`src/rtl/lamp_ramp_ctrl.sv`:
```
// Lamp-bank controller: thermometer-coded lamp vector with soft ramp.
// Ports:
//   clk, rst_n     : clock, async active-low reset
//   target_valid   : load target_count (clamped to N_LAMPS) this cycle
//   target_count   : requested number of lit lamps
//   mode           : 0 = ramp one lamp per STEP_CYCLES, 1 = immediate
//   force_off      : emergency off, overrides everything
//   lights_state   : lamp i on iff i < current_count
//   current_count  : registered number of lit lamps
//   busy           : high while ramping
//   done           : one-cycle pulse when current_count reaches target
module lamp_ramp_ctrl #(
  parameter int N_LAMPS     = 16,
  parameter int CNT_W       = $clog2(N_LAMPS + 1),
  parameter int STEP_CYCLES = 1000,
  parameter int STEP_W      = $clog2(STEP_CYCLES)
) (
  input  logic               clk,
  input  logic               rst_n,
  input  logic               target_valid,
  input  logic [CNT_W-1:0]   target_count,
  input  logic               mode,
  input  logic               force_off,
  output logic [N_LAMPS-1:0] lights_state,
  output logic [CNT_W-1:0]   current_count,
  output logic               busy,
  output logic               done
);

  typedef enum logic [1:0] {
    IDLE,
    RAMP_UP,
    RAMP_DOWN
  } state_t;

  localparam logic [CNT_W-1:0] MAX_CNT =
    CNT_W'(N_LAMPS);
  localparam logic [STEP_W-1:0] LAST_TICK =
    STEP_W'(STEP_CYCLES - 1);

  state_t            state_q;
  state_t            state_d;
  logic [CNT_W-1:0]  count_q;
  logic [CNT_W-1:0]  count_d;
  logic [CNT_W-1:0]  target_q;
  logic [CNT_W-1:0]  target_d;
  logic [STEP_W-1:0] timer_q;
  logic [STEP_W-1:0] timer_d;
  logic              done_q;
  logic              done_d;

  logic [CNT_W-1:0]  tgt;
  logic [CNT_W-1:0]  step_cnt;
  logic              tick;

  // Requests above the bank size saturate at all lamps on.
  assign tgt = (target_count > MAX_CNT) ?
    MAX_CNT : target_count;

  assign tick = (timer_q == LAST_TICK);

  // Ramp direction is fixed by the state; the
  // target is never passed, so no wrap guard is
  // needed beyond the state itself.
  always_comb begin
    step_cnt = count_q;
    unique case (state_q)
      RAMP_UP: begin
        if (count_q < MAX_CNT)
          step_cnt = count_q + CNT_W'(1);
      end
      RAMP_DOWN: begin
        if (count_q != '0)
          step_cnt = count_q - CNT_W'(1);
      end
      default: step_cnt = count_q;
    endcase
  end

  always_ff @(posedge clk or negedge rst_n) begin
    if (!rst_n) begin
      state_q  <= IDLE;
      count_q  <= '0;
      target_q <= '0;
      timer_q  <= '0;
      done_q   <= 1'b0;
    end else begin
      state_q  <= state_d;
      count_q  <= count_d;
      target_q <= target_d;
      timer_q  <= timer_d;
      done_q   <= done_d;
    end
  end

  always_comb begin
    state_d  = state_q;
    count_d  = count_q;
    target_d = target_q;
    timer_d  = timer_q;
    done_d   = 1'b0;
    if (force_off) begin
      state_d  = IDLE;
      count_d  = '0;
      target_d = '0;
      timer_d  = '0;
    end else if (target_valid) begin
      target_d = tgt;
      timer_d  = '0;
      if (mode) begin
        count_d = tgt;
        state_d = IDLE;
        done_d  = 1'b1;
      end else if (tgt > count_q) begin
        state_d = RAMP_UP;
      end else if (tgt < count_q) begin
        state_d = RAMP_DOWN;
      end else begin
        state_d = IDLE;
        done_d  = 1'b1;
      end
    end else if (state_q != IDLE) begin
      if (tick) begin
        timer_d = '0;
        count_d = step_cnt;
        if (step_cnt == target_q) begin
          state_d = IDLE;
          done_d  = 1'b1;
        end
      end else begin
        timer_d = timer_q + STEP_W'(1);
      end
    end
  end

  // Thermometer decode straight off the count
  // register, so lamps track it with no delay.
  for (genvar g = 0; g < N_LAMPS; g++) begin : g_lamp
    assign lights_state[g] =
      (count_q > CNT_W'(g));
  end

  assign current_count = count_q;
  assign busy          = (state_q != IDLE);
  assign done          = done_q;

endmodule
```
`config.mk`:
```
export PLATFORM = ihp-sg13g2
export DESIGN_NAME = lamp_ramp_ctrl
export DESIGN_NICKNAME = d
export VERILOG_FILES = /design/src/rtl/lamp_ramp_ctrl.sv
export SDC_FILE = /design/constraint.sdc
export NUM_CORES = 1
export LEC_CHECK = 0
export ABC_CLOCK_PERIOD_IN_PS = 1250
export BUFFER_PORTS_ARGS = -buffer_cell sg13g2_buf_2
export CORE_MARGIN = 25
export CORE_UTILIZATION = 47
export DETAILED_ROUTE_END_ITERATION = 8
export PLACE_DENSITY = 0.72
export SYNTH_ARGS = -nofsm -noshare
export SYNTH_HDL_FRONTEND = slang
export SYNTH_SLANG_ARGS = --single-unit
```
`constraint.sdc`:
```
create_clock -name clk -period 1.25 [get_ports clk]
set_input_delay 0.0625 -clock clk [delete_from_list [all_inputs] [get_ports clk]]
set_output_delay 0.0625 -clock clk [all_outputs]
set_load 0.005 [all_outputs]
```
==> run_results.csv, run 1 <==
group,metric,value,unit
outcome,status,"finished, violations left",
outcome,violations,"setup timing",
power_and_ir_drop,power.internal,0.00134,W
global_route,grt_pass1_wl,10100,µm
clock_tree,clkSinkCount,23,
power_and_ir_drop,switching_share,0.216,
power_and_ir_drop,p_sw,0.000369,W
global_route,grt_max_degree,9,
die,core_area,5880,µm²
routing,routed_via_density,5.83,
placed_design,port-buffer-count,32,
die,tap_cells,0,
clock_tree,cts_made_buffers,5,
logic_synthesis,yosysWarnings,1,
global_route,antenna_found_initial,0,
critical_path,path_class,"reg -> reg",
routing,dr.pass1.iters,4,
logic_synthesis,synth_nets,221,
timing,fmax,781,MHz
clock_tree,cts_htree_levels,2,
finish,design_area,3700,µm²
clock_tree,hold_buffers,0,
routing,initialDrtViolationCount,128,
timing,setup_ws,-0.0301,ns
finish,instances_no_fill,300,
timing,finalSetupViolations,1,
die,start_util,0.495,
timing,fin_crit_sh,1.02,
power_and_ir_drop,pwr-share-seq,0.613,
power_and_ir_drop,ir_worst_vdd,5160,µV
timing,layout_min_cycle_time,1.28,ns
logic_synthesis,ys_types,31,
global_route,grt_pass1_vias,1740,
die,die_x,129,µm
logic_synthesis,synthCells,211,
job,drv_cap,0,
timing,slew-limit-headroom,0.911,
power_and_ir_drop,p_leak,149,nW
finish,drive_gt1_frac,0.217,
logic_synthesis,synth.avg_cell_area,13.8,µm²
finish,layout.nets,311,
routing,wl,6380,µm
clock_tree,clock_path_buffers,2,
global_route,track_usage,0.0538,
critical_path,crit_path_max_fanout,4,
timing,drv_slew,0,
timing,rsz0062_at_grt,"yes",
finish,antennaDiodeCount,0,
timing,fin_skew,0.00413,ns
routing,routedWlPerCell,21.3,µm
die,chipHeight,129,µm
power_and_ir_drop,clock_power_share,0.178,
critical_path,crit_required,1.32,ns
logic_synthesis,ys_ff_latch,23,
timing,fanout_violations,0,
finish,area_delta_synth_final,27.3,%
die,die_area,16600,µm²
placed_design,hpwl,5180,µm
power_and_ir_drop,power_density,462,nW/µm²
clock_tree,clkSlewWorstSetupHoldPaths,0.05,ns
logic_synthesis,synth-seq-area-share,0.387,
placed_design,place_inst,285,
placed_design,place_area,3510,µm²
critical_path,critPathLaunchType,"flip-flop",
power_and_ir_drop,p_comb_frac,0.209,
clock_tree,clk_latency,0.19,ns
routing,drc,0,
logic_synthesis,syn_area,2910,µm²
global_route,grt-ovfl-total,0,
critical_path,worstPathArrival,1.35,ns
hold_path,hold_class,"in -> reg",
clock_tree,root_buffer,"buf_4",
die,io_pins,33,
logic_synthesis,synth_flop_cell,"dfrbpq_1",
routing,vias,1750,
routing,antenna_left,0,
placed_design,place_congestion,0.518,
timing,tightest_slew,0.222,ns
clock_tree,cts_tree,"done",
timing,hold_viol,0,
finish,final_util,0.630,
die,row_count,20,
critical_path,cp-end-kind,"flip-flop",
-- sequential cells by signal, summed over array words and instances (netlist names) --
register       cells
state_q            2
target_q           5
current_count      5
done               1
timer_q           10
-- area by class of cell --
type                       instances  area (µm²)
sequential                        23        1140
clock buffer                       5        72.6
clock inverter                     1        5.44
fill                             345        2180
timing repair buffer              92         764
multi-input combinational        164        1640
inverter                          15        83.5
-- through the flow --
step | setup TNS [ns] | hold slack (ns) | setup WS, ns | total power (W)
3_3_place_gp | -0.0155 | 0.284 | -0.0155 | 0.00140
3_5_place_dp | -0.0533 | 0.290 | -0.0401 | 0.00140
2_1_floorplan | 0 | 0.160 | 0.00273 | 0.00122
6_report | -0.0301 | 0.0927 | -0.0301 | 0.00171
4_1_cts | 0 | 0.0895 | 0.000953 | 0.00171
5_1_grt | -0.245 | 0.101 | -0.0851 | 0.00179
-- power groups by stage --
stage | clock [W] | combinational [W] | sequential [W]
after global placement | 0 | 0.000344 | 0.00106
after detailed placement | 0 | 0.000346 | 0.00106
after floorplan | 0 | 0.000168 | 0.00105
after global routing | 0.000336 | 0.000403 | 0.00105
after CTS | 0.000310 | 0.000351 | 0.00105
final | 0.000304 | 0.000358 | 0.00105
-- synth_stat cells (2+ instances only) --
library cell | n | area, µm²
nor2_1 | 26 | 189
dfrbpq_1 | 23 | 1130
nand2_1 | 22 | 160
o21ai_1 | 20 | 181
inv_1 | 15 | 81.6
a22oi_1 | 13 | 141
a21oi_1 | 11 | 99.8
a21o_1 | 9 | 114
nand3_1 | 8 | 72.6
nand2b_1 | 7 | 63.5
and2_1 | 6 | 54.4
buf_1 | 6 | 43.5
xnor2_1 | 6 | 87.1
xor2_1 | 6 | 87.1
nor3_1 | 5 | 45.4
a221oi_1 | 3 | 43.5
nand4_1 | 3 | 32.7
nor2b_1 | 3 | 27.2
nor4_1 | 3 | 32.7
or2_1 | 3 | 27.2
and4_1 | 2 | 29.0
nor3_2 | 2 | 32.7
-- what timing repair did --
item,in CTS,in global routing
pin swaps,7,16
setup buffers,1,8
gates resized for setup,8,8
endpoints found under the setup margin,3,8
-- final timing paths --
| path | from | endpoint | slack (ns) | cells past startpoint |
|---|---|---|---|---|
| worst max-delay path | state_q[1] | done | -0.03 | 8 |
| worst min-delay path | target_count[2] | target_q[2] | 0.09 | 3 |
| worst max register to register | state_q[1] | done | -0.03 | 8 |
| worst min register to register | target_q[2] | target_q[2] | 0.32 | 2 |
| min in group asynchronous | rst_n | timer_q[2] | 0.12 | 1 |
| max in group asynchronous | rst_n | state_q[0] | 0.84 | 2 |
-- critical path, stage by stage, from the launching register on --
cell and delay [ns]:
dfrbpq_2 0.20, nand2b_1 0.11, nor3_2 0.14, buf_1 0.11
a21o_1 0.08, a22oi_1 0.09, xor2_1 0.13, nor4_2 0.16
a21o_1 0.15
-- per-layer routing --
layer,global-route usage,up-vias,wire (µm)
Metal2,0.131,794,3300
Metal5,0,-,0
Metal3,0.0887,31,2920
Metal1,-,925,-
Metal4,0,0,158
-- logic make-up after synthesis --
| kind of cell | Yosys count | share of synthesized area |
|---|---|---|
| AND/OR/NAND/NOR | 95 | 0.288 |
| AO/OA/AOI/OAI | 56 | 0.199 |
| buffers and inverters | 24 | 0.0593 |
| flip-flops | 23 | 0.387 |
| XOR/XNOR | 12 | 0.0599 |
| multiplexers | 1 | 0.00624 |
-- cell usage in the layout (no fill, tap or decap), types with 2 or more instances in the layout --
cell type  count
a21o_1         9
a21oi_1        9
a21oi_2        2
a221oi_1       3
a22oi_1       13
and2_1         6
and4_1         2
buf_1         50
buf_2         40
buf_4          6
dfrbpq_1      16
dfrbpq_2       7
inv_1         15
nand2_1       22
nand2b_1       7
nand3_1        8
nand4_1        3
nor2_1        26
nor2b_1        3
nor3_1         4
nor3_2         3
nor4_1         2
nor4_2         2
o21ai_1       20
or2_1          3
xnor2_1        6
xor2_1         6
Power figures use the tool's default switching activity.
==> inputs of run 2 (changes only) <==
Settings changed: CTS_CLUSTER_SIZE from default to 7, RECOVER_POWER from default to 100.
==> run 2 against run 1 <==
  * Count of clock-buffer cells in the layout stayed put
  * Global-route usage stayed put
  * Final area decreased by 0.15%
  * Clock power about the same
  * The run still ends with setup timing unresolved
  * Non-clock buffer count is the same
  * Largest power group unchanged
==> run_results.csv, run 2 (synthesized netlist as in run 1, its figures left out) <==
group,metric,value,unit
outcome,status,"finished, violations left",
outcome,violations,"setup timing",
clock_tree,clkSinkCount,23,
critical_path,crit_required,1.32,ns
clock_tree,hold_buffers,0,
global_route,antenna_found_initial,0,
hold_path,whs_path_depth,3,
finish,top_register,"timer_q",
clock_tree,clk_latency,0.19,ns
timing,fin_skew,0.00415,ns
die,die_area,16600,µm²
clock_tree,clkSlewWorstSetupHoldPaths,0.05,ns
finish,layout.nets,311,
routing,metal4_length,144,µm
hold_path,hold_class,"in -> reg",
global_route,grt_max_degree,9,
hold_path,hold_start,"target_count[2]",
routing,antenna_left,0,
routing,drc,0,
global_route,grt_pass1_vias,1740,
power_and_ir_drop,ir_worst_vdd,4370,µV
finish,largest_reg_flops,10,
finish,final_common_cell,"buf_1",
die,die_x,129,µm
global_route,grt_pass1_wl,10100,µm
critical_path,cp-end-kind,"flip-flop",
routing,vias,1748,
clock_tree,cts_made_buffers,5,
critical_path,crit_path_max_fanout,4,
placed_design,dp_slack,-0.0401,ns
timing,finalSetupViolations,1,
power_and_ir_drop,p_leak,149,nW
die,chipHeight,129,µm
routing,highest-signal-layer,"Metal4",
timing,drv_slew,0,
routing,route.layer.metal2.wl,3330,µm
routing,wl,6380,µm
die,start_util,0.495,
die,core_area,5880,µm²
clock_tree,root_buffer,"buf_4",
routing,routed_via_density,5.83,
timing,rsz0062_at_grt,"yes",
critical_path,critPathLaunchType,"flip-flop",
placed_design,hpwl,5180,µm
die,row_count,20,
timing,layout_min_cycle_time,1.28,ns
timing,hold_viol,0,
critical_path,regToRegEndpoint,"done",
finish,antennaDiodeCount,0,
critical_path,r2r_slack,-0.03,ns
routing,routedWlPerCell,21.3,µm
finish,drive_gt1_frac,0.207,
placed_design,place_congestion,0.518,
critical_path,ff2ff_path_depth,8,
timing,fanout_violations,0,
critical_path,path_class,"reg -> reg",
timing,fin_crit_sh,1.02,
global_route,track_usage,0.0538,
critical_path,worstPathArrival,1.35,ns
global_route,grt-ovfl-total,0,
power_and_ir_drop,power_density,463,nW/µm²
die,io_pins,33,
timing,tightest_slew,0.223,ns
timing,fmax,781,MHz
routing,dr.pass1.iters,4,
hold_path,holdPathEnd,"target_q[2]",
placed_design,port-buffer-count,32,
timing,setup-tns-final,-0.0302,ns
job,drv_cap,0,
routing,wl_metal3,2910,µm
clock_tree,cts_tree,"done",
clock_tree,cts_htree_levels,2,
timing,slew-limit-headroom,0.911,
die,tap_cells,0,
clock_tree,clock_path_buffers,2,
finish,layout_common_cells,"buf_1 (53), buf_2 (37), nor2_1 (26)",
finish,area_delta_synth_final,27.1,%
timing,setup_ws,-0.0302,ns
critical_path,timing.rr.start,"state_q[1]",
routing,initialDrtViolationCount,138,
run 2: worst max path at each step:
stage	from	to	slack, ns	cells after the start
2_1_floorplan	current_count[3]	done	0.003	8
3_3_place_gp	current_count[3]	done	-0.02	7
3_5_place_dp	current_count[2]	done	-0.04	7
4_1_cts	state_q[0]	done	0.001	8
5_1_grt	current_count[0]	done	-0.09	8
6_report	state_q[1]	done	-0.03	8
run 2: layer usage:
layer   track usage  up-vias
Metal2        0.131      795
Metal4            0        0
Metal1            -      925
Metal5            0        -
Metal3       0.0887       28
run 2: critical path: stages, from the launching register on:
cell and delay [ns]:
dfrbpq_2 0.20, nand2b_1 0.11, nor3_2 0.14, buf_1 0.11, a21o_1 0.08, a22oi_1 0.09, xor2_1 0.13, nor4_2 0.16
a21o_1 0.15
run 2: stage by stage:
step                      instance area [µm²]  power (W)   util  instances  hold slack, ns
after floorplan                          2910    0.00122      -        211           0.160
after global placement                   3510    0.00140  0.597        285           0.284
after detailed placement                 3510    0.00140  0.597        285           0.290
after CTS                                3620    0.00171  0.615        292          0.0895
after global routing                     3700    0.00179  0.629        300           0.101
final                                    3700    0.00171  0.629        300          0.0927
run 2: report_power, final:
part	internal [W]	switching, W
logic	0.000162	0.000195
registers	0.00103	0.0000194
clock network	0.000150	0.000154
run 2: what timing repair did:
item	in CTS	in global routing
endpoints found under the hold margin	0	0
resized for setup	8	8
pin swaps	7	16
setup buffers	1	8
endpoints found under the setup margin	3	8
run 2: cell type report:
type	instances	area, µm²
Sequential cell	23	1140
Timing Repair Buffer	92	758
Inverter	15	83.5
Fill cell	346	2180
Multi-Input combinational cell	164	1640
Clock buffer	5	72.6
Clock inverter	1	5.44
==> inputs of run 3 (changes only) <==
Settings changed: ABC_CLOCK_PERIOD_IN_PS 1250 to 1100, SETUP_SLACK_MARGIN from default to 0.4.
Clock period 1.25 ns to 1.1 ns, I/O delays scaled along.
==> run 3 against run 2 <==
  * The run still ends with setup timing unresolved
  * Wire length grew 30%
  * Setup slack worse by 0.22 ns
  * Sequential share of layout area shrank 4.9 points
  * Critical path depth unchanged
  * Global-route usage up 0.59 points
  * Fmax down 5.0%
  * Critical endpoint unchanged
  * Highest routed layer unchanged
==> run_results.csv, run 3 (synthesized netlist as in run 1, its figures left out) <==
group,metric,value,unit
timing,drv_slew,0,
finish,layout.nets,345,
die,row_count,20,
routing,dr.pass1.iters,4,
finish,drive_gt1_frac,0.313,
finish,area_delta_synth_final,51.1,%
timing,layout_min_cycle_time,1.35,ns
timing,fin_crit_sh,1.23,
routing,initialDrtViolationCount,197,
routing,highest-signal-layer,"Metal4",
power_and_ir_drop,power_density,496,nW/µm²
power_and_ir_drop,p_sw,0.000497,W
placed_design,place_congestion,0.516,
timing,setup_ws,-0.248,ns
global_route,grt_pass1_wl,11100,µm
die,die_area,16600,µm²
hold_path,whs_path_depth,3,
die,tap_cells,0,
timing,fin_skew,0.00865,ns
clock_tree,cts_htree_levels,2,
routing,route.layer.metal2.wl,4350,µm
routing,wl_metal3,3280,µm
critical_path,r2r_slack,-0.25,ns
critical_path,critPathLaunchType,"flip-flop",
placed_design,hpwl,5490,µm
outcome,violations,"setup timing",
die,start_util,0.495,
critical_path,regToRegEndpoint,"done",
clock_tree,cts_tree,"done",
power_and_ir_drop,ir_worst_vdd,11000,µV
timing,finalSetupViolations,14,
routing,metal4_length,661,µm
finish,multiInputGateArea,1700,µm²
global_route,antenna_found_initial,0,
power_and_ir_drop,p_comb_frac,0.280,
finish,seqCellArea,1140,µm²
placed_design,dp_slack,-0.179,ns
timing,hold_viol,0,
job,drv_cap,0,
routing,antenna_left,0,
finish,antennaDiodeCount,0,
global_route,grt-ovfl-total,0,
critical_path,timing.rr.start,"current_count[3]",
power_and_ir_drop,pwr-share-seq,0.547,
global_route,track_usage,0.0597,
finish,fillCellCount,268,
power_and_ir_drop,p_leak,129,nW
global_route,grt_pass1_vias,1804,
timing,tightest_slew,0.223,ns
clock_tree,clkSinkCount,23,
placed_design,place_inst,303,
timing,setup-tns-final,-1.96,ns
routing,wl,8290,µm
critical_path,worstPathArrival,1.42,ns
finish,largest_reg_flops,10,
placed_design,port-buffer-count,32,
critical_path,crit_path_max_fanout,5,
finish,instances_no_fill,336,
timing,hold_slack,0.0878,ns
timing,fanout_violations,0,
die,io_pins,33,
routing,routedWlPerCell,24.7,µm
finish,final_common_cell,"buf_1",
critical_path,crit_required,1.18,ns
clock_tree,clock_path_buffers,2,
routing,vias,2001,
timing,fmax,742,MHz
clock_tree,clkSlewWorstSetupHoldPaths,0.05,ns
hold_path,hold_start,"target_count[2]",
clock_tree,hold_buffers,0,
clock_tree,cts_made_buffers,5,
power_and_ir_drop,switching_share,0.228,
power_and_ir_drop,power.internal,0.00168,W
die,core_area,5880,µm²
critical_path,ff2ff_path_depth,8,
finish,top_register,"timer_q",
placed_design,place_area,3660,µm²
die,die_x,129,µm
die,chipHeight,129,µm
finish,layout_common_cells,"buf_1 (68), buf_2 (43), nor2_1 (22)",
routing,drc,0,
global_route,grt_max_degree,9,
hold_path,holdPathEnd,"target_q[2]",
routing,routed_via_density,5.96,
clock_tree,clk_latency,0.19,ns
timing,rsz0062_at_grt,"yes",
critical_path,path_class,"reg -> reg",
power_and_ir_drop,clock_power_share,0.172,
clock_tree,root_buffer,"buf_4",
finish,design_area,4390,µm²
outcome,status,"finished, violations left",
hold_path,hold_class,"in -> reg",
critical_path,cp-end-kind,"flip-flop",
timing,slew-limit-headroom,0.911,
run 3: cell count changes in the layout (fill, tap and decap cells not counted), moves of 2 or more:
cell / delta
buf_16: +4
buf_8: +12
nor2_1: -4
nand2_2: +8
nor3_2: +2
nor2_2: +4
nand2_1: -8
nor3_1: -2
buf_2: +6
inv_1: -5
inv_2: +4
buf_1: +15
run 3: what timing repair did:
action,CTS,global route
setup endpoints to repair,37,39
setup buffers,13,12
resized for setup,42,32
pin swaps,23,19
run 3: critical path, stage by stage (launching register included):
cell and delay [ns]:
dfrbpq_2 0.23, nor2_2 0.13, nand3_1 0.17, buf_1 0.11
nand2_1 0.05, a22oi_1 0.09, a21o_1 0.14, nor4_2 0.16
a21o_1 0.15
run 3: power by group through the flow:
stage,Combinational (W),Sequential (W),Clock [W]
floorplan,0.000195,0.00120,0
global placement,0.000402,0.00120,0
detailed placement,0.000407,0.00121,0
CTS,0.000510,0.00119,0.000376
global route,0.000656,0.00119,0.000406
finish,0.000612,0.00119,0.000376
run 3: how the worst max path moves through the flow:
stage	startpoint	to	slack, ns
2_1_floorplan	current_count[3]	done	-0.12
3_3_place_gp	current_count[2]	state_q[1]	-0.15
3_5_place_dp	current_count[1]	done	-0.18
4_1_cts	current_count[0]	done	-0.14
5_1_grt	current_count[3]	done	-0.30
6_report	current_count[3]	done	-0.25
run 3: per-stage QoR:
step | total power [W] | util
after floorplan | 0.00140 | -
after global placement | 0.00161 | 0.623
after detailed placement | 0.00161 | 0.623
after CTS | 0.00208 | 0.692
after global routing | 0.00226 | 0.748
final | 0.00218 | 0.748
run 3: cell type report:
type,instances,share of cell area
repair buffers,126,0.309
inverters,15,0.0235
flip-flops and latches,23,0.259
clock inverters,1,0.00124
clock buffers,7,0.0198
multi-input cells,164,0.387
run 3: routing by layer:
layer | vias to the layer above | global-route usage
Metal2 | 899 | 0.157
Metal1 | 998 | -
Metal5 | - | 0
Metal3 | 104 | 0.0893
Metal4 | 0 | 0
